==> src/rtl/angle_reducer.sv <==
// -----------------------------------------------------------------------------
// angle_reducer
//
// Upstream stage of the trig LUTs. Takes an integer-degree angle, reduces it
// modulo 360 with a restoring shift-and-subtract loop (one step per cycle), and
// returns the quadrant (0..3) and the reference angle (0..90) that the LUTs
// index. One job is in flight at a time; valid/ready handshakes on both sides.
//
// Optional feature macro: SIGNED_ANGLE_EN
//   defined   : angle_in is two's complement. The magnitude is reduced, then a
//               NEG fix-up cycle maps a negative residue r != 0 to 360 - r.
//               Latency K+2 cycles from the accept edge to out_valid.
//   undefined : angle_in is unsigned, no fix-up cycle, latency K+1.
//   (K = ANGLE_W - 8 reduction steps.)
//
// Parameters
//   ANGLE_W  input angle width in degrees (>= 10)
//   REF_W    reference-angle output width (must hold 0..90)
//   TAG_W    opaque tag width, carried alongside the angle
//
// Ports
//   clk        in   1        clock, all logic on posedge
//   reset_n    in   1        synchronous reset, active-low
//   in_valid   in   1        input angle valid
//   in_ready   out  1        block is idle and can accept an angle
//   angle_in   in   ANGLE_W  angle in degrees
//   tag_in     in   TAG_W    tag captured together with angle_in
//   out_valid  out  1        result valid, held until accepted
//   out_ready  in   1        downstream accepts the result
//   quadrant   out  2        0:[0,90) 1:[90,180) 2:[180,270) 3:[270,360)
//   ref_angle  out  REF_W    reference angle 0..90
//   tag_out    out  TAG_W    tag of the current result
//   busy       out  1        high while reducing / fixing up / mapping
// -----------------------------------------------------------------------------
module angle_reducer #(
  parameter int ANGLE_W = 16,
  parameter int REF_W   = 7,
  parameter int TAG_W   = 3
) (
  input  logic               clk,
  input  logic               reset_n,
  input  logic               in_valid,
  output logic               in_ready,
  input  logic [ANGLE_W-1:0] angle_in,
  input  logic [TAG_W-1:0]   tag_in,
  output logic               out_valid,
  input  logic               out_ready,
  output logic [1:0]         quadrant,
  output logic [REF_W-1:0]   ref_angle,
  output logic [TAG_W-1:0]   tag_out,
  output logic               busy
);

  // Number of reduction steps. 360 << K exceeds 2^ANGLE_W, so any input
  // magnitude is below the first subtrahend's doubling and K steps suffice.
  localparam int K  = ANGLE_W - 8;
  localparam int KW = (K > 1) ? $clog2(K) : 1;

  // Subtrahend base is one bit wider than the residue so 360 << k never
  // truncates for the largest k.
  localparam logic [ANGLE_W:0] DEG360_WIDE = (ANGLE_W + 1)'(360);

`ifdef SIGNED_ANGLE_EN
  typedef enum logic [2:0] {
    ST_IDLE   = 3'd0,
    ST_REDUCE = 3'd1,
    ST_NEG    = 3'd2,
    ST_MAP    = 3'd3,
    ST_DONE   = 3'd4
  } state_t;
`else
  typedef enum logic [2:0] {
    ST_IDLE   = 3'd0,
    ST_REDUCE = 3'd1,
    ST_MAP    = 3'd3,
    ST_DONE   = 3'd4
  } state_t;
`endif

  state_t             state_r;
  logic [ANGLE_W-1:0] r_r;
  logic [KW-1:0]      k_r;
  logic [TAG_W-1:0]   tag_r;
  logic               out_valid_r;
  logic [1:0]         quadrant_r;
  logic [REF_W-1:0]   ref_angle_r;
  logic [TAG_W-1:0]   tag_out_r;
`ifdef SIGNED_ANGLE_EN
  logic               neg_r;
  logic [ANGLE_W-1:0] fix_r_s;
`endif

  logic [ANGLE_W-1:0] mag_s;
  logic [ANGLE_W:0]   sub_s;
  logic [ANGLE_W-1:0] step_r_s;
  logic [1:0]         map_q_s;
  logic [REF_W-1:0]   map_ref_s;

  // Magnitude of the incoming angle (two's complement negate when signed).
  always_comb begin
    mag_s = angle_in;
`ifdef SIGNED_ANGLE_EN
    if (angle_in[ANGLE_W-1]) begin
      // The most-negative value negates to 2^(ANGLE_W-1), which still fits
      // unsigned in ANGLE_W bits.
      mag_s = ~angle_in + {{(ANGLE_W-1){1'b0}}, 1'b1};
    end else begin
      mag_s = angle_in;
    end
`endif
  end

  // One restoring reduction step: subtract 360 << k when it fits.
  always_comb begin
    sub_s    = DEG360_WIDE << k_r;
    step_r_s = r_r;
    if ({1'b0, r_r} >= sub_s) begin
      step_r_s = ANGLE_W'({1'b0, r_r} - sub_s);
    end else begin
      step_r_s = r_r;
    end
  end

`ifdef SIGNED_ANGLE_EN
  // Reflection of a negative angle's residue into [0,360).
  always_comb begin
    fix_r_s = ANGLE_W'(360) - r_r;
  end
`endif

  // Quadrant / reference-angle mapping of the fully reduced residue (r < 360).
  always_comb begin
    map_q_s   = 2'd0;
    map_ref_s = {REF_W{1'b0}};
    if (r_r < ANGLE_W'(90)) begin
      map_q_s   = 2'd0;
      map_ref_s = REF_W'(r_r);
    end else if (r_r < ANGLE_W'(180)) begin
      map_q_s   = 2'd1;
      map_ref_s = REF_W'(ANGLE_W'(180) - r_r);
    end else if (r_r < ANGLE_W'(270)) begin
      map_q_s   = 2'd2;
      map_ref_s = REF_W'(r_r - ANGLE_W'(180));
    end else begin
      map_q_s   = 2'd3;
      map_ref_s = REF_W'(ANGLE_W'(360) - r_r);
    end
  end

  // Control FSM with datapath and registered result outputs.
  always_ff @(posedge clk) begin
    if (!reset_n) begin
      state_r     <= ST_IDLE;
      r_r         <= {ANGLE_W{1'b0}};
      k_r         <= {KW{1'b0}};
      tag_r       <= {TAG_W{1'b0}};
      out_valid_r <= 1'b0;
      quadrant_r  <= 2'd0;
      ref_angle_r <= {REF_W{1'b0}};
      tag_out_r   <= {TAG_W{1'b0}};
`ifdef SIGNED_ANGLE_EN
      neg_r       <= 1'b0;
`endif
    end else begin
      case (state_r)
        ST_IDLE: begin
          if (in_valid) begin
            r_r     <= mag_s;
            tag_r   <= tag_in;
            k_r     <= KW'(K - 1);
`ifdef SIGNED_ANGLE_EN
            neg_r   <= angle_in[ANGLE_W-1];
`endif
            state_r <= ST_REDUCE;
          end else begin
            state_r <= ST_IDLE;
          end
        end
        ST_REDUCE: begin
          r_r <= step_r_s;
          if (k_r == {KW{1'b0}}) begin
`ifdef SIGNED_ANGLE_EN
            state_r <= ST_NEG;
`else
            state_r <= ST_MAP;
`endif
          end else begin
            k_r     <= k_r - KW'(1);
            state_r <= ST_REDUCE;
          end
        end
`ifdef SIGNED_ANGLE_EN
        ST_NEG: begin
          // A zero residue stays zero: -360 maps to 0, not 360.
          if (neg_r && (r_r != {ANGLE_W{1'b0}})) begin
            r_r <= fix_r_s;
          end else begin
            r_r <= r_r;
          end
          state_r <= ST_MAP;
        end
`endif
        ST_MAP: begin
          quadrant_r  <= map_q_s;
          ref_angle_r <= map_ref_s;
          tag_out_r   <= tag_r;
          out_valid_r <= 1'b1;
          state_r     <= ST_DONE;
        end
        ST_DONE: begin
          // Outputs hold until downstream takes the result.
          if (out_ready) begin
            out_valid_r <= 1'b0;
            state_r     <= ST_IDLE;
          end else begin
            state_r     <= ST_DONE;
          end
        end
        default: begin
          out_valid_r <= 1'b0;
          state_r     <= ST_IDLE;
        end
      endcase
    end
  end

  assign in_ready  = (state_r == ST_IDLE);
`ifdef SIGNED_ANGLE_EN
  assign busy      = (state_r == ST_REDUCE) || (state_r == ST_NEG) || (state_r == ST_MAP);
`else
  assign busy      = (state_r == ST_REDUCE) || (state_r == ST_MAP);
`endif
  assign out_valid = out_valid_r;
  assign quadrant  = quadrant_r;
  assign ref_angle = ref_angle_r;
  assign tag_out   = tag_out_r;

endmodule

==> config.mk <==
export PLATFORM = asap7
export DESIGN_NAME = angle_reducer
export DESIGN_NICKNAME = d
export VERILOG_FILES = /design/src/rtl/angle_reducer.sv
export SDC_FILE = /design/constraint.sdc
export NUM_CORES = 1
export LEC_CHECK = 0
export ABC_AREA = 1
export ABC_CLOCK_PERIOD_IN_PS = 270
export BUFFER_PORTS_ARGS = -buffer_cell BUFx4_ASAP7_75t_R
export CORE_ASPECT_RATIO = 0.5
export CORE_MARGIN = 1.5
export CORE_UTILIZATION = 55
export CORNER = BC
export DETAILED_ROUTE_END_ITERATION = 16
export PLACE_DENSITY = 0.83
export SKIP_CTS_REPAIR_TIMING = 1
export SLEW_MARGIN = 20
export SYNTH_ARGS = -nofsm -noshare
export SYNTH_HDL_FRONTEND = slang
export SYNTH_SLANG_ARGS = --single-unit
==> constraint.sdc <==
# times in ps, capacitances in fF
create_clock -name clk -period 270 [get_ports clk]
set_input_delay 27 -clock clk [delete_from_list [all_inputs] [get_ports clk]]
set_output_delay 27 -clock clk [all_outputs]
set_load 0.5 [all_outputs]
==> asap7_excerpts/config.mk <==
# From asap7/config.mk (excerpt)
# The design's config.mk overrides what is set with ?=.
export DONT_USE_CELLS          = *x1p*_ASAP7* *xp*_ASAP7*
export DONT_USE_CELLS          += SDF* ICG*
export IO_PLACER_H             ?= M4
export IO_PLACER_V             ?= M5
export MIN_ROUTING_LAYER       ?= M2
export MIN_CLK_ROUTING_LAYER   ?= M4
export MAX_ROUTING_LAYER       ?= M7
==> asap7_excerpts/tech.lef <==
# From asap7/lef/asap7_tech_1x_201209.lef (excerpt)
LAYER M1
  TYPE ROUTING ;
  DIRECTION VERTICAL ;
  PITCH 0.036 ;
  WIDTH 0.018 ;
END M1
LAYER M2
  TYPE ROUTING ;
  DIRECTION HORIZONTAL ;
  WIDTH 0.018 ;
  PITCH 0.045 0.036 ;
END M2
LAYER M3
  TYPE ROUTING ;
  DIRECTION VERTICAL ;
  PITCH 0.036 ;
  WIDTH 0.018 ;
END M3
LAYER M4
  TYPE ROUTING ;
  DIRECTION HORIZONTAL ;
  PITCH 0.048 ;
  WIDTH 0.024 ;
END M4
LAYER M5
  TYPE ROUTING ;
  DIRECTION VERTICAL ;
  PITCH 0.048 ;
  WIDTH 0.024 ;
END M5
LAYER M6
  TYPE ROUTING ;
  DIRECTION HORIZONTAL ;
  PITCH 0.064 ;
  WIDTH 0.032 ;
END M6
LAYER M7
  TYPE ROUTING ;
  DIRECTION VERTICAL ;
  PITCH 0.064 ;
  WIDTH 0.032 ;
  TYPE ROUTING ;
  DIRECTION VERTICAL ;
END M7
# From asap7/lef/asap7sc7p5t_28_R_1x_220121a.lef (excerpt)
SITE asap7sc7p5t
  CLASS CORE ;
  SIZE 0.054 BY 0.270 ;
END asap7sc7p5t
==> asap7_excerpts/setRC.tcl <==
# From asap7/setRC.tcl (excerpt)
# kohm/um and fF/um, for estimates until the routed wires are extracted.
set_layer_rc -layer M2 -resistance 4.62311E-02 -capacitance 1.84542E-01
set_layer_rc -layer M3 -resistance 3.63251E-02 -capacitance 1.53955E-01
set_layer_rc -layer M4 -resistance 2.03083E-02 -capacitance 1.89434E-01
set_layer_rc -layer M5 -resistance 1.93005E-02 -capacitance 1.71593E-01
set_layer_rc -layer M6 -resistance 1.18619E-02 -capacitance 1.76146E-01
set_layer_rc -layer M7 -resistance 1.25311E-02 -capacitance 1.47030E-01
set_wire_rc -signal -resistance 3.23151E-02 -capacitance 1.73323E-01
set_wire_rc -clock -resistance 5.13971E-02 -capacitance 1.44549E-01
==> asap7_excerpts/cells.lib <==
/* Excerpt of the cell library that the flow read, with its values unchanged. Cells: for some kinds
   of gate, the type with the most instances after synthesis of the first run. It also covers part
   of the worst setup path after synthesis of the first run. Some of that path's arcs have their
   delay table, with only the index points near the path's slews and loads. The other tables are
   samples, cut to their first index points. All files have the units and conditions of the first.
   Everything else is left out. */
/* asap7/lib/NLDM/asap7sc7p5t_AO_RVT_FF_nldm_211120.lib.gz */
library (asap7sc7p5t_AO_RVT_FF_nldm_211120) {
  delay_model : table_lookup;
  capacitive_load_unit (1,ff);
  leakage_power_unit : "1pW";
  time_unit : "1ps";
  voltage_unit : "1V";
  input_threshold_pct_fall : 50;
  input_threshold_pct_rise : 50;
  nom_temperature : 0;
  nom_voltage : 0.77;
  output_threshold_pct_fall : 50;
  output_threshold_pct_rise : 50;
  slew_lower_threshold_pct_fall : 10;
  slew_lower_threshold_pct_rise : 10;
  slew_upper_threshold_pct_fall : 90;
  slew_upper_threshold_pct_rise : 90;
  operating_conditions (PVT_0P77V_0C) {
    process : 1;
    temperature : 0;
    voltage : 0.77;
  }
  lu_table_template (delay_template_7x7_x1) {
    variable_1 : input_net_transition;
    variable_2 : total_output_net_capacitance;
  }
  power_lut_template (power_template_7x7_x1) {
    variable_1 : input_transition_time;
    variable_2 : total_output_net_capacitance;
  }
  cell (AOI21x1_ASAP7_75t_R) {
    area : 0.11664;
    leakage_power () {
      value : 80.7926;
    }
    pin (Y) {
      direction : output;
      function : "(!A1 * !B) + (!A2 * !B)";
      timing () {
        related_pin : "A2";
        timing_sense : negative_unate;
        timing_type : combinational;
        cell_rise (delay_template_7x7_x1) {
          index_1 ("5, 10, 20, 40");
          index_2 ("0.36, 0.72, 1.44, 2.88, 5.76");
          values ( \
            "6.61904, 7.57595, 9.43794, 13.1391, 20.4504", \
            "7.76555, 8.77546, 10.6628, 14.3608, 21.6687", \
            "9.39493, 10.5845, 12.7651, 16.7629, 24.143", \
            "11.7534, 13.1869, 15.8286, 20.4805, 28.7235" \
          );
        }
      }
      internal_power () {
        related_pin : "B";
        when : "(!A1 * !A2)";
        rise_power (power_template_7x7_x1) {
          index_1 ("5, 10");
          index_2 ("0.36, 0.72");
          values ( \
            "0.3248, 0.329582", \
            "0.319334, 0.321987" \
          );
        }
      }
    }
    pin (A1) {
      direction : input;
      capacitance : 1.23979;
    }
    pin (A2) {
      direction : input;
      capacitance : 1.08977;
    }
    pin (B) {
      direction : input;
      capacitance : 1.24162;
    }
  }
}
/* asap7/lib/NLDM/asap7sc7p5t_INVBUF_RVT_FF_nldm_220122.lib.gz */
library (asap7sc7p5t_INVBUF_RVT_FF_nldm_211120) {
  lu_table_template (delay_template_7x7_x1) {
    variable_1 : input_net_transition;
    variable_2 : total_output_net_capacitance;
  }
  cell (BUFx6f_ASAP7_75t_R) {
    area : 0.1458;
    pin (Y) {
      direction : output;
      function : "A";
      timing () {
        related_pin : "A";
        timing_sense : positive_unate;
        timing_type : combinational;
        cell_fall (delay_template_7x7_x1) {
          index_1 ("10, 20, 40");
          index_2 ("11.52, 23.04");
          values ( \
            "17.745, 22.5971", \
            "20.795, 25.6444", \
            "25.426, 30.38" \
          );
        }
      }
    }
    pin (A) {
      direction : input;
      capacitance : 1.33316;
    }
  }
  cell (INVx1_ASAP7_75t_R) {
    area : 0.04374;
    leakage_power () {
      value : 32.6162;
    }
    pin (Y) {
      direction : output;
      function : "!A";
      timing () {
        related_pin : "A";
        timing_sense : negative_unate;
        timing_type : combinational;
        cell_fall (delay_template_7x7_x1) {
          index_1 ("10, 20, 40");
          index_2 ("0.72, 1.44, 2.88");
          values ( \
            "5.91043, 7.93671, 11.3697", \
            "7.4414, 10.1602, 14.3589", \
            "9.35102, 13.0167, 18.6943" \
          );
        }
      }
    }
    pin (A) {
      direction : input;
      capacitance : 0.683716;
    }
  }
}
/* asap7/lib/NLDM/asap7sc7p5t_OA_RVT_FF_nldm_211120.lib.gz */
library (asap7sc7p5t_OA_RVT_FF_nldm_211120) {
  lu_table_template (delay_template_7x7_x1) {
    variable_1 : input_net_transition;
    variable_2 : total_output_net_capacitance;
  }
  power_lut_template (power_template_7x7_x1) {
    variable_1 : input_transition_time;
    variable_2 : total_output_net_capacitance;
  }
  cell (OA21x2_ASAP7_75t_R) {
    area : 0.10206;
    leakage_power () {
      value : 118.393;
    }
    pin (Y) {
      direction : output;
      function : "(A1 * B) + (A2 * B)";
      timing () {
        related_pin : "A1";
        timing_sense : positive_unate;
        timing_type : combinational;
        cell_fall (delay_template_7x7_x1) {
          index_1 ("5, 10, 20");
          index_2 ("1.44, 2.88");
          values ( \
            "16.9888, 19.4744", \
            "18.0556, 20.5361", \
            "20.2547, 22.7275" \
          );
        }
      }
      internal_power () {
        related_pin : "B";
        when : "(!A1 * A2)";
        rise_power (power_template_7x7_x1) {
          index_1 ("5, 10");
          index_2 ("1.44, 2.88");
          values ( \
            "0.2211, 0.231332", \
            "0.215092, 0.224645" \
          );
        }
      }
    }
    pin (A1) {
      direction : input;
      capacitance : 0.618357;
    }
    pin (A2) {
      direction : input;
      capacitance : 0.64849;
    }
    pin (B) {
      direction : input;
      capacitance : 0.636321;
    }
  }
}
/* asap7/lib/NLDM/asap7sc7p5t_SIMPLE_RVT_FF_nldm_211120.lib.gz */
library (asap7sc7p5t_SIMPLE_RVT_FF_nldm_250407) {
  lu_table_template (delay_template_7x7) {
    variable_1 : input_net_transition;
    variable_2 : total_output_net_capacitance;
  }
  cell (NAND2x1_ASAP7_75t_R) {
    area : 0.08748;
    cell_leakage_power : 73.0228;
    leakage_power () {
      value : 73.0228;
    }
    pin (Y) {
      direction : output;
      function : "(!A) + (!B)";
      timing () {
        related_pin : "B";
        timing_sense : negative_unate;
        timing_type : combinational;
        cell_fall (delay_template_7x7) {
          index_1 ("10, 20, 40");
          index_2 ("0.72, 1.44, 2.88");
          values ( \
            "6.2146, 8.04685, 11.0664", \
            "7.52647, 9.95867, 13.8238", \
            "9.01385, 12.2779, 17.3905" \
          );
        }
      }
    }
    pin (A) {
      direction : input;
      capacitance : 1.07898;
    }
    pin (B) {
      direction : input;
      capacitance : 1.08055;
    }
  }
  cell (NOR2x1_ASAP7_75t_R) {
    area : 0.08748;
    cell_leakage_power : 45.8729;
    leakage_power () {
      value : 45.8729;
    }
    pin (Y) {
      direction : output;
      function : "(!A * !B)";
      timing () {
        related_pin : "B";
        timing_sense : negative_unate;
        timing_type : combinational;
        cell_fall (delay_template_7x7) {
          index_1 ("10, 20, 40");
          index_2 ("2.88, 5.76");
          values ( \
            "12.5792, 19.3799", \
            "15.6103, 22.5113", \
            "20.0074, 28.5541" \
          );
        }
      }
    }
    pin (A) {
      direction : input;
      capacitance : 1.08944;
    }
    pin (B) {
      direction : input;
      capacitance : 1.10419;
    }
  }
}
# After elaboration in Yosys (flattened, before gate mapping)
# Cells that the tools add are included.
# totals
ff_bits	38
word_cells	53
# classes
add_sub_neg	5
n_lt_le_gt_ge	4
eq_ne	7
shifts	1
muxes	18
bitwise	1
n_reduce_logical	9
# ops
cell	n
16-bit two-way mux	2
16-bit one-hot mux with 2 select lines	1
7-bit two-way mux	3
16-bit by 17-bit greater-or-equal comparator with 1-bit output	1
9-bit by 3-bit left shift with 17-bit output (first input constant)	1
16-bit by 7-bit less-than comparator with 1-bit output (second input constant)	1
16-bit by 8-bit less-than comparator with 1-bit output (second input constant)	1
16-bit by 9-bit less-than comparator with 1-bit output (second input constant)	1
16-bit subtractor	1
3-bit one-hot mux with 4 select lines	1
3-bit two-way mux	3
2-bit != test (second input constant)	4
6-bit by 7-bit subtractor with 7-bit output (first input constant)	1
7-bit by 6-bit subtractor with 7-bit output (second input constant)	1
7-bit subtractor (first input constant)	1
3-bit logical NOT	2
2-bit two-way mux	3
3-bit one-hot mux with 2 select lines	1
3-bit AND reduction	2
2-bit AND reduction	2
3-bit by 1-bit equality test with 1-bit output (second input constant)	1
3-bit by 2-bit equality test with 1-bit output (second input constant)	1
3-bit equality test (second input constant)	1
1-bit two-way mux	3
other kinds (6)	6

# Longest topological paths before layout
# Gate-level depths: netlist of the first run.
# depth
depth_word	4
depth_mapped	14
depth_no_buf	14

# Worst setup path after synthesis of the first run
# No wires, ideal clock.
# synth_timing
path_type	register -> register
startpoint	register k_r[0]
endpoint	register r_r[11]
arrival_time_ps	249.2
required_time_ps	255.1
path_slack_ps	5.9
path_stages_with_launch	14
synth_period_minus_slack_ps	264.1
path_cell_list	DFFHQNx1 -> BUFx6f -> NAND2x1 -> NOR2x1 -> NAND2x1 -> INVx1 -> OAI21x1 -> NAND2x1 -> AOI21x1 -> NAND2x1 -> AOI21x1 -> XOR2x2 -> OA21x2 -> AOI21x1
# synth_via
elab_chain_len	4
# synth_rtl
element	line	text
start, declared	82	logic [KW-1:0] k_r;
start signal, assigned	155	k_r <= {KW{1'b0}};
start signal, assigned	170	k_r <= KW'(K - 1);
start signal, assigned	188	k_r <= k_r - KW'(1);
9-bit by 3-bit left shift with 17-bit output (*)	115	sub_s = DEG360_WIDE << k_r;
16-bit subtractor / 16-bit by 17-bit greater-or-equal comparator with 1-bit output (equally long branches)	118, 117	
16-bit two-way mux / 2-bit != test (equally long branches)	--	
16-bit one-hot mux with 2 select lines / 3-bit AND reduction (equally long branches)	--	
end signal, assigned	154	r_r <= {ANGLE_W{1'b0}};
end signal, assigned	168	r_r <= mag_s;
end signal, assigned	180	r_r <= step_r_s;
end, declared	81	logic [ANGLE_W-1:0] r_r;
# Every way passes the cells marked *; elsewhere a longest branch is shown, timed or not. The select of a mux whose other input is x is not followed.
# A chain may end at the register's enable or synchronous reset.

# Worst setup path in the final report of the first run
# layout_timing
startpoint	register k_r[2]
endpoint	register r_r[15]
# Same word-level chain as after synthesis.

# Cells and area after synthesis of the first run, for the excerpt's cell types
# synth_cell_usage
lib_cell	n	total_area_um2
INVx1	84	3.674
OA21x2	51	5.205
NOR2x1	45	3.937
NAND2x1	44	3.849
AOI21x1	42	4.899
BUFx6f	3	0.437
types not in the excerpt (25)	211	30.866
total	480	52.867

# Slew, load and delay along the worst setup path after synthesis of the first run
# No wires, ideal clock.
# synth_launch
path_type	register -> register
launch_clock_arrival_ps	0.0
# synth_arcs
lib_cell	arc	edge_in_out	in_slew_ps	fanout	output_load_fF	cell_delay_ps
DFFHQNx1	CLK -> QN	rise -> fall	0.0	3	3.70	42.6
BUFx6f	A -> Y	fall -> fall	28.6	10	12.29	23.1
NAND2x1	B -> Y	fall -> rise	14.4	4	3.46	16.9
NOR2x1	B -> Y	rise -> fall	26.0	4	3.23	17.8
NAND2x1	B -> Y	fall -> rise	21.7	5	5.02	23.6
INVx1	A -> Y	rise -> fall	36.0	2	2.17	15.2
OAI21x1	A2 -> Y	fall -> rise	18.7	3	3.09	17.0
NAND2x1	B -> Y	rise -> fall	27.2	1	1.09	9.5
AOI21x1	A2 -> Y	fall -> rise	12.4	3	3.14	15.6
NAND2x1	B -> Y	rise -> fall	25.4	2	2.17	12.7
AOI21x1	A2 -> Y	fall -> rise	16.7	1	0.92	10.6
XOR2x2	A -> Y	rise -> fall	13.3	1	0.62	20.0
OA21x2	A1 -> Y	fall -> fall	6.6	1	1.09	16.7
AOI21x1	A2 -> Y	fall -> rise	7.8	1	0.62	8.0
# synth_path_end
arrival_time_ps	249.2
required_time_ps	255.1
path_slack_ps	5.9

==> qor.yml, run 1 <==
run_status:
  status: "finished, final reports clean"
setup_path:
  rr_worst_depth: 13
  crit_arrival_ps: 300
  endpoint_kind: "register"
  critPathMaxFanout: 15
  cp-start-kind: "register"
  critical_path_required_ps: 301
  worstSetupPathType: "register to register"
finish:
  num-nets-final: 574
  final_util: 0.6559
  multi_input_area_um2: 36.06
  fin_cells: 602
  regArea_um2: 11.08
  nFillCells: 516
  final_cell_mix: "INVx1 (83), OA21x2 (51), NOR2x1 (45)"
  diodes: 0
  final_common_cell: "INVx1"
  area.growth.synth_to_final_pct: 15.78
  drive_gt1_frac: 0.3514
sta:
  fmax_ghz: 3.722
  clock_skew_ps: 2.797
  slew_headroom: 0.7517
  final.setup.tns_ps: 0
  setup_violations: 0
  hold_viol: 0
  post-route-min-period_ps: 268.7
  period_share: 0.9952
  timing.final.ws_setup_ps: 1.302
  rsz0062_at_grt: "yes"
  tightestPinTransition_ps: 79.46
  slew_viol_final: 0
cts:
  cts_tree: "done"
  clock_latency_ps: 43
  cts-root-buf: "BUFx4"
  clockBufferDepth: 2
  cts_htree_levels: 2
  clock_sinks: 38
  numCtsBuffers: 5
  cts.clk_slew.worst_paths_ps: 21
global_route:
  grt_remaining_overflow: 0
  grt_max_degree: 30
  globalRouteTotalUtil: 0.07769
  grt_pass1_vias: 3703
  grt_pass1_wl_um: 1713
routing:
  drc: 0
  avgViaCountPerCell: 6.786
  wire_per_inst_um: 1.772
  vias: 4085
  wl_m3_um: 509
  wl_m4_um: 109
  wl_m2_um: 424
  final_antenna_net_count: 0
  wl_um: 1067
  first_pass_iters: 4
  drt_iter0_drc: 83
die:
  ioPinCount: 38
  die-width_um: 16.87
  die_h_um: 9.933
  fp-row-count: 25
  die_area_um2: 167.5
  initial_core_util: 0.5666
  core_area_um2: 93.31
synthesis:
  synth_cell_type_count: 31
  synth_seq_cells: 38
  synth.avg_cell_area_um2: 0.1101
  synthCells: 480
  ys_warn_count: 1
  yosysSeqAreaShare: 0.2096
  synth_area_um2: 52.87
  synth_ff_type: "DFFHQNx1"
  syn-num-nets: 503
  async_reset_ff_frac: 0
place:
  io_buffers: 37
  dp_slack_ps: 0.9549
  gp_congestion: 0.5740
  hpwl_um: 874.7
  place_inst: 581
hold_path:
  hold_depth: 2
  hold_class: "input pin to register"
power:
  p_per_area_mw_per_mm2: 31000
  p_leak_nw: 41.24
  vdd_ir_drop_max_mv: 8.730
flow_run:
  cap_viol_max_count: 0
## where the power goes
| part | switching (mW) | leakage [nW] | internal, mW | total [mW] |
|---|---|---|---|---|
| clock network | 0.0836 | 0.560 | 0.0516 | 0.135 |
| logic | 0.796 | 34.5 | 0.646 | 1.44 |
| registers | 0.0441 | 6.18 | 0.276 | 0.320 |
## kinds of logic after synthesis
kind of cell / Yosys count / share of synthesized area
AND/OR/NAND/NOR: 146 / 0.2686
adder cells (fa/ha/maj): 1 / 0.002482
flip-flops: 38 / 0.2096
AO/OA/AOI/OAI: 170 / 0.3456
XOR/XNOR: 21 / 0.06426
buffers and inverters: 104 / 0.1095
## cell usage after synthesis, types with 2 or more instances
library cell,number,share of area
XOR2x1,2,0.0066
AOI21x1,42,0.093
XOR2x2,18,0.055
DFFHQNx1,38,0.21
AND2x2,20,0.033
NOR2x1,45,0.074
AND3x1,14,0.023
OA211x2,2,0.0044
AND4x1,2,0.0039
INVx1,84,0.069
BUFx6f,3,0.0083
BUFx12f,2,0.0099
NAND2x1,44,0.073
NOR3x1,3,0.0091
NOR2x2,4,0.011
AOI22x1,3,0.0083
OA21x2,51,0.098
AO21x1,31,0.051
NAND3x1,9,0.027
INVx5,2,0.0039
OAI21x1,41,0.090
BUFx2,11,0.015
## state kept, by name, summed over array words and instances, names as in the netlist
name / cells
tag_r: 3
r_r: 16
out_valid: 1
tag_out: 3
state_r: 3
k_r: 3
quadrant: 2
ref_angle: 7
## routing by layer
layer  share of wire  vias to the layer above  track usage
M1                 -                     1683            -
M2              0.40                     2171       0.1840
M3              0.48                      205       0.1510
M4              0.10                       26      0.02344
M5             0.022                        0      0.01664
M6                 0                        0            0
M7                 0                        -            0
## worst paths after layout
path,startpoint,to,slack (ps)
setup / recovery,k_r[2]$_SDFFE_PN0P_,r_r[15]$_SDFFE_PN0P_,1
hold / removal,tag_in[1],tag_r[1]$_SDFFE_PN0P_,0.8
setup reg to reg,k_r[2]$_SDFFE_PN0P_,r_r[15]$_SDFFE_PN0P_,1
hold reg to reg,tag_r[0]$_SDFFE_PN0P_,tag_out[0]$_SDFFE_PN0P_,45
## area by class of cell
class                      instances  share of cell area
inverter                          88             0.06598
multi-input combinational        338              0.5891
tap                               50             0.02382
sequential                        38              0.1810
clock inverter                     3            0.004050
timing repair buffer              80              0.1277
clock buffer                       5            0.008337
## through the flow
step | area, um2 | hold slack, ps | power, mW
floorplan | 52.87 | 30.86 | 1.532
global placement | 59.25 | 45.42 | 1.692
detailed placement | 59.25 | 45.82 | 1.701
CTS | 60.01 | 1.326 | 1.833
global route | 61.21 | 0.03618 | 1.965
finish | 61.21 | 0.8301 | 1.897
## worst max-delay path, cell delays in order (launching register included)
cell and delay (ps):
DFFHQNx1 43, BUFx6f 20, INVx5 9, OAI21x1 16
NAND2x1 17, XOR2x2 32, NOR2x2 13, NAND2x1 13
NOR3x1 15, OAI21x1 13, AOI21x1 11, BUFx6f 19
OR2x2 21, AOI21x1 8
(Power assumes the default switching activity.)
==> run 2, diff against run 1 <==
--- a/config.mk
+++ b/config.mk
@@ -5,12 +5,11 @@
 export SDC_FILE = /design/constraint.sdc
 export NUM_CORES = 1
 export LEC_CHECK = 0
-export ABC_AREA = 1
 export ABC_CLOCK_PERIOD_IN_PS = 270
 export BUFFER_PORTS_ARGS = -buffer_cell BUFx4_ASAP7_75t_R
 export CORE_ASPECT_RATIO = 0.5
 export CORE_MARGIN = 1.5
-export CORE_UTILIZATION = 55
+export CORE_UTILIZATION = 54
 export CORNER = BC
 export DETAILED_ROUTE_END_ITERATION = 16
 export PLACE_DENSITY = 0.83
==> run 2 against run 1 <==
- the run now ends with negative setup slack unresolved
- sequential power shrank 13%
- register-to-register slack lost 7 ps
- die area shrank 6.9%
==> qor.yml, run 2 <==
run_status:
  status: "finished, violations left"
  violations: "negative setup slack"
sta:
  final.setup.tns_ps: -47.89  # -47.89 ps
  period_share: 1.022  # +0.02641
  tightestPinTransition_ps: 77.02  # -2.436 ps
  post-route-min-period_ps: 275.8  # +7.131 ps
  slew_viol_final: 0  # unchanged
  hold_viol: 0  # unchanged
  timing.final.ws_setup_ps: -5.829  # -7.131 ps
  setup_violations: 12  # +12
  clock_skew_ps: 2.630  # -0.1667 ps
  slew_headroom: 0.7593  # +0.007611
  rsz0062_at_grt: "yes"
  fmax_ghz: 3.625  # -2.6%
setup_path:
  endpoint_kind: "register"
  critPathSlowestCell: "DFFHQNx1"
  crit_start: "k_r[0]$_SDFFE_PN0P_"
  crit_buf_inv: 0  # -3
  crit_arrival_ps: 311  # +12 ps
  critical_path_required_ps: 305  # +5 ps
  endpoint: "r_r[14]$_SDFFE_PN0P_"
  r2r_slack_ps: -6  # -7 ps
  worstReg2RegEnd: "r_r[14]$_SDFFE_PN0P_"
  critPathMostFrequentCell: "OR4x1"
  crit_chain: "AO21x2 -> AO32x1 -> AO33x2 -> OR4x1 -> OA211x2 -> OA22x2 -> XOR2x2 -> AND5x1 -> OR4x1"
  rr_worst_depth: 9  # -4
  worstReg2RegStart: "k_r[0]$_SDFFE_PN0P_"
  cp-start-kind: "register"
  cpPeakStageDelay_ps: 49  # +6 ps
  worstSetupPathDepth: 9  # -4
  critical-path-top-delay-family: "compound AO/OA/AOI/OAI gates"
  critPathMaxFanout: 4  # -11
  worstSetupPathType: "register to register"
global_route:
  grt_pass1_vias: 3393  # -8.4%
  grt_pass1_wl_um: 1606  # -6.2%
  grt_max_degree: 41  # +37%
  globalRouteTotalUtil: 0.07778  # +0.00008723
  grt_remaining_overflow: 0  # unchanged
cts:
  cts-root-buf: "BUFx4"
  cts_htree_levels: 2  # unchanged
  cts_tree: "done"
  cts.clk_slew.worst_paths_ps: 18  # -3 ps
  numCtsBuffers: 5  # unchanged
  clockBufferDepth: 2  # unchanged
  clock_latency_ps: 43  # about the same
  clock_sinks: 38  # unchanged
finish:
  area.growth.synth_to_final_pct: 17.35
  final_cell_mix: "AO21x1 (50), BUFx3 (43), BUFx4 (42)"
  final_common_cell: "AO21x1"
  top_register: "r_r"
  final_util: 0.6492  # -0.006689
  diodes: 0  # unchanged
  drive_gt1_frac: 0.4946  # +0.1432
  fin_cells: 511  # -15%
  num-nets-final: 485  # -16%
  design_area_um2: 55.43  # -9.4%
  nFillCells: 426  # -17%
  largest_reg_flops: 16  # unchanged
place:
  place_inst: 501  # -14%
  dpl_cell_area_um2: 53.92  # -9.0%
  io_buffers: 37  # unchanged
  hpwl_um: 733.5  # -16%
  dp_slack_ps: -8.003  # -8.958 ps
  gp_congestion: 0.5432  # -5.4%
die:
  ioPinCount: 38  # unchanged
  die_h_um: 9.614  # -3.2%
  fp-row-count: 24  # -4.0%
  core_area_um2: 85.38  # -8.5%
  initial_core_util: 0.5533  # -0.01328
  die-width_um: 16.23  # -3.8%
  die_area_um2: 156.0  # -6.9%
synthesis:
  synth_area_um2: 47.24  # -11%
  synthCells: 406  # -15%
  yosys-top-cells-area: "DFFHQNx1 (23%), OA211x2 (9.6%), XNOR2x2 (9.5%)"
  synth_ff_type: "DFFHQNx1"
  synth_top_area_share: 0.2346  # +0.02497
  synth_seq_cells: 38  # unchanged
  ys_warn_count: 1  # unchanged
  synth.avg_cell_area_um2: 0.1164  # +5.6%
  synth_cell_type_count: 38  # +23%
  syn-num-nets: 429  # -15%
  yosys-top-cells-count: "AO21x1 (51), OA211x2 (39), DFFHQNx1 (38)"
  yosysTopAreaCell: "DFFHQNx1"
  async_reset_ff_frac: 0  # unchanged
  synth.most_common_cell: "AO21x1"
  yosysSeqAreaShare: 0.2346  # +0.02497
routing:
  first_pass_iters: 4  # unchanged
  drc: 0  # unchanged
  wl_um: 998  # -6.5%
  avgViaCountPerCell: 7.677  # +13%
  vias: 3923  # -4.0%
  final_antenna_net_count: 0  # unchanged
  wire_per_inst_um: 1.953  # +10%
  drt_iter0_drc: 148  # +78%
power:
  p_per_area_mw_per_mm2: 22550  # -27%
  p_leak_nw: 40.05  # -2.9%
  vdd_ir_drop_max_mv: 5.810  # -33%
flow_run:
  cap_viol_max_count: 0  # unchanged
hold_path:
  hold_class: "input pin to register"
## run 2: where the power goes
part / total, mW / switching [mW] / internal (mW)
logic: 0.766 / 0.318 / 0.448
clock network: 0.207 / 0.0794 / 0.127
registers: 0.278 / 0.0256 / 0.252
## run 2: worst min-delay path by stage
stage / startpoint / end / slack, ps / cells past startpoint
global route: tag_in[0] / tag_r[0]$_SDFFE_PN0P_ / 6 / 2
finish: in_valid / state_r[0]$_SDFF_PN0_ / 7 / 2
detailed placement: tag_r[1]$_SDFFE_PN0P_ / tag_out[1]$_SDFFE_PN0P_ / 52 / 2
floorplan: in_valid / state_r[0]$_SDFF_PN0_ / 32 / 1
global placement: tag_r[1]$_SDFFE_PN0P_ / tag_out[1]$_SDFFE_PN0P_ / 51 / 2
CTS: in_valid / state_r[0]$_SDFF_PN0_ / 7 / 2
## run 2: kinds of logic (layout without fill, tap and decap cells)
| kind of cell | Yosys count | in the layout | synth area share |
|---|---|---|---|
| AO/OA/AOI/OAI | 139 | 139 | 0.3201 |
| XOR/XNOR | 33 | 33 | 0.1120 |
| adder cells (fa/ha/maj) | 1 | 1 | 0.002778 |
| buffers and inverters | 75 | 132 | 0.1000 |
| flip-flops | 38 | 38 | 0.2346 |
| AND/OR/NAND/NOR | 120 | 120 | 0.2306 |
## run 2: layer usage
metal  vias up  global-route usage  wire [um]
M1        1530                   -          -
M2        2095              0.1894        392
M3         261              0.1487        467
M4          37             0.01433        106
M5           0             0.02238         32
M6           0                   0          0
M7           -                   0          0
## run 2: layout make-up
| type | instances | area, um2 | area share |
|---|---|---|---|
| Clock buffer | 8 | 1.298 | 0.02341 |
| Inverter | 37 | 1.633 | 0.02946 |
| Multi-Input combinational cell | 293 | 31.45 | 0.5673 |
| Sequential cell | 38 | 11.10 | 0.2002 |
| Tap cell | 48 | 1.400 | 0.02525 |
| Timing Repair Buffer | 87 | 8.558 | 0.1544 |
## run 2: worst register-to-register path, stage delays in order, from the launching register on
cell      delay [ps]
DFFHQNx1          49
AO21x2            27
AO32x1            26
AO33x2            33
OR4x1             23
OA211x2           27
OA22x2            20
XOR2x2            25
AND5x1            27
OR4x1             13
## run 2: per-stage QoR
stage / total power, mW / hold slack [ps]
2_1_floorplan: 0.9098 / 32.12
3_3_place_gp: 1.035 / 51.37
3_5_place_dp: 1.039 / 51.82
4_1_cts: 1.242 / 7.122
5_1_grt: 1.283 / 6.461
6_report: 1.250 / 7.196
==> run 3, diff against run 2 <==
--- a/config.mk
+++ b/config.mk
@@ -9,10 +9,12 @@
 export BUFFER_PORTS_ARGS = -buffer_cell BUFx4_ASAP7_75t_R
 export CORE_ASPECT_RATIO = 0.5
 export CORE_MARGIN = 1.5
-export CORE_UTILIZATION = 54
+export CORE_UTILIZATION = 55
 export CORNER = BC
+export CTS_BUF_LIST = BUFx8_ASAP7_75t_R
+export CTS_CLUSTER_SIZE = 8
 export DETAILED_ROUTE_END_ITERATION = 16
-export PLACE_DENSITY = 0.83
+export PLACE_DENSITY = 0.84
 export SKIP_CTS_REPAIR_TIMING = 1
 export SLEW_MARGIN = 20
 export SYNTH_ARGS = -nofsm -noshare
==> run 3 against run 2 <==
- the run still ends with negative setup slack unresolved
- clock-buffer cell count shrank 2
- final cell count is 0.78% higher
- combinational power rose by 3.0%
- fmax rose by 0.15%
- critical path depth is the same
- global-route usage is 0.76 points higher
- first-iteration DRC count decreased by 18%
- core utilization rose by 4.1 points
- via count up 0.10%
- clock power down 13%
- highest routed layer unchanged
==> qor.yml, run 3 (synthesis results as in run 2) <==
finish:
  largest_reg_flops: 16  # unchanged
  num-nets-final: 492  # +1.4%
  final_cell_mix: "AO21x1 (49), BUFx3 (46), OA211x2 (39)"
  drive_gt1_frac: 0.5032  # +0.008598
  diodes: 0  # unchanged
  top_register: "r_r"
  area.growth.synth_to_final_pct: 18.61
  final_common_cell: "AO21x1"
power:
  p_per_area_mw_per_mm2: 22310  # -1.1%
  p_leak_nw: 40.87  # +2.0%
  vdd_ir_drop_max_mv: 9.162  # +58%
cts:
  clockBufferDepth: 2  # unchanged
  clock_sinks: 38  # unchanged
  clock_latency_ps: 37  # -6 ps
  cts_htree_levels: 2  # unchanged
  cts.clk_slew.worst_paths_ps: 14  # -5 ps
  cts-root-buf: "BUFx8"
  cts_tree: "done"
  numCtsBuffers: 5  # unchanged
hold_path:
  hold_class: "input pin to register"
place:
  gp_congestion: 0.5513  # +1.5%
  io_buffers: 37  # unchanged
  hpwl_um: 821.7  # +12%
  dp_slack_ps: -11.19  # -3.191 ps
sta:
  clock_skew_ps: 2.377  # -0.2533 ps
  fmax_ghz: 3.631  # +0.15%
  slew_headroom: 0.7576  # -0.001739
  tightestPinTransition_ps: 77.58  # +0.5566 ps
  post-route-min-period_ps: 275.4  # -0.4225 ps
  period_share: 1.020  # -0.001565
  slew_viol_final: 0  # unchanged
  timing.final.ws_setup_ps: -5.407  # +0.4225 ps
  rsz0062_at_grt: "yes"
  setup_violations: 2  # -10
  timing.hold.ws_ps: 13.89  # +6.692 ps
  hold_viol: 0  # unchanged
die:
  initial_core_util: 0.5821  # +0.02883
  core_area_um2: 81.15  # -5.0%
  fp-row-count: 23  # -4.2%
  die_h_um: 9.553  # -0.63%
  die_area_um2: 153.9  # -1.4%
  ioPinCount: 38  # unchanged
  die-width_um: 16.11  # -0.75%
global_route:
  grt_max_degree: 41  # unchanged
  globalRouteTotalUtil: 0.08540  # +0.007622
  grt_busiest_layer: "M2"
  grt_pass1_wl_um: 1740  # +8.3%
  m2_usage: 0.1906  # +0.001175
  m3_usage: 0.1879  # +0.03921
  grt_remaining_overflow: 0  # unchanged
  grt_pass1_vias: 3652  # +7.6%
  grt_use_m4: 0.01290  # -0.001430
routing:
  drc: 0  # unchanged
  wire_per_inst_um: 2.085  # +6.8%
  drt_iter0_drc: 122  # -18%
  wl_um: 1074  # +7.6%
  avgViaCountPerCell: 7.625  # -0.68%
  wl_m2_um: 377  # -3.8%
  wl_m3_um: 554  # +19%
  wl_m4_um: 115  # +8.5%
  first_pass_iters: 4  # unchanged
  vias: 3927  # +0.10%
  final_antenna_net_count: 0  # unchanged
setup_path:
  critical_path_required_ps: 300  # -6 ps
  endpoint_kind: "register"
  critPathMaxFanout: 5  # +1
  worstSetupPathType: "register to register"
  cp-start-kind: "register"
  crit_arrival_ps: 305  # -6 ps
run_status:
  status: "finished, violations left"
  violations: "negative setup slack"
flow_run:
  cap_viol_max_count: 0  # unchanged
[run 3: worst paths after layout]
check / start / endpoint / slack, ps / depth (start not counted)
max: k_r[0]$_SDFFE_PN0P_ / r_r[14]$_SDFFE_PN0P_ / -5 / 9
min: in_valid / state_r[0]$_SDFF_PN0_ / 14 / 2
max reg2reg: k_r[0]$_SDFFE_PN0P_ / r_r[14]$_SDFFE_PN0P_ / -5 / 9
min reg2reg: tag_r[0]$_SDFFE_PN0P_ / tag_out[0]$_SDFFE_PN0P_ / 52 / 2
[run 3: final cells by class]
type	instances	area (um2)
Sequential cell	38	11.10
Clock buffer	6	1.050
Timing Repair Buffer	94	9.375
Tap cell	46	1.341
Fill cell	389	25.12
Inverter	37	1.633
Multi-Input combinational cell	293	31.46
Clock inverter	1	0.07290
[run 3: critical path, cell delays in order (launching register included)]
cell	delay [ps]
DFFHQNx2	50
AO21x2	26
AO32x1	25
AO33x2	31
OR4x1	24
OA211x2	27
OA22x2	20
XOR2x2	24
AND5x1	28
OR4x1	12
[run 3: stage by stage]
step | std cells | setup TNS (ps) | instance area, um2 | power [mW] | util
2_1_floorplan | 406 | -7.274 | 47.27 | 0.9098 | -
3_3_place_gp | 502 | -16.49 | 54.18 | 1.041 | 0.6676
3_5_place_dp | 502 | -57.93 | 54.18 | 1.054 | 0.6676
5_1_grt | 515 | -19.75 | 56.03 | 1.281 | 0.6904
4_1_cts | 509 | -28.63 | 55.30 | 1.231 | 0.6815
6_report | 515 | -8.857 | 56.03 | 1.250 | 0.6904
[run 3: per-layer routing]
metal,vias to the layer above,part of all wire
M1,1543,-
M2,2072,0.35
M3,275,0.52
M4,37,0.11
M5,0,0.025
M6,0,0
M7,-,0
[run 3: where the power goes]
group	internal (mW)	switching, mW
Clock	0.102	0.0775
Sequential	0.254	0.0276
Combinational	0.464	0.325
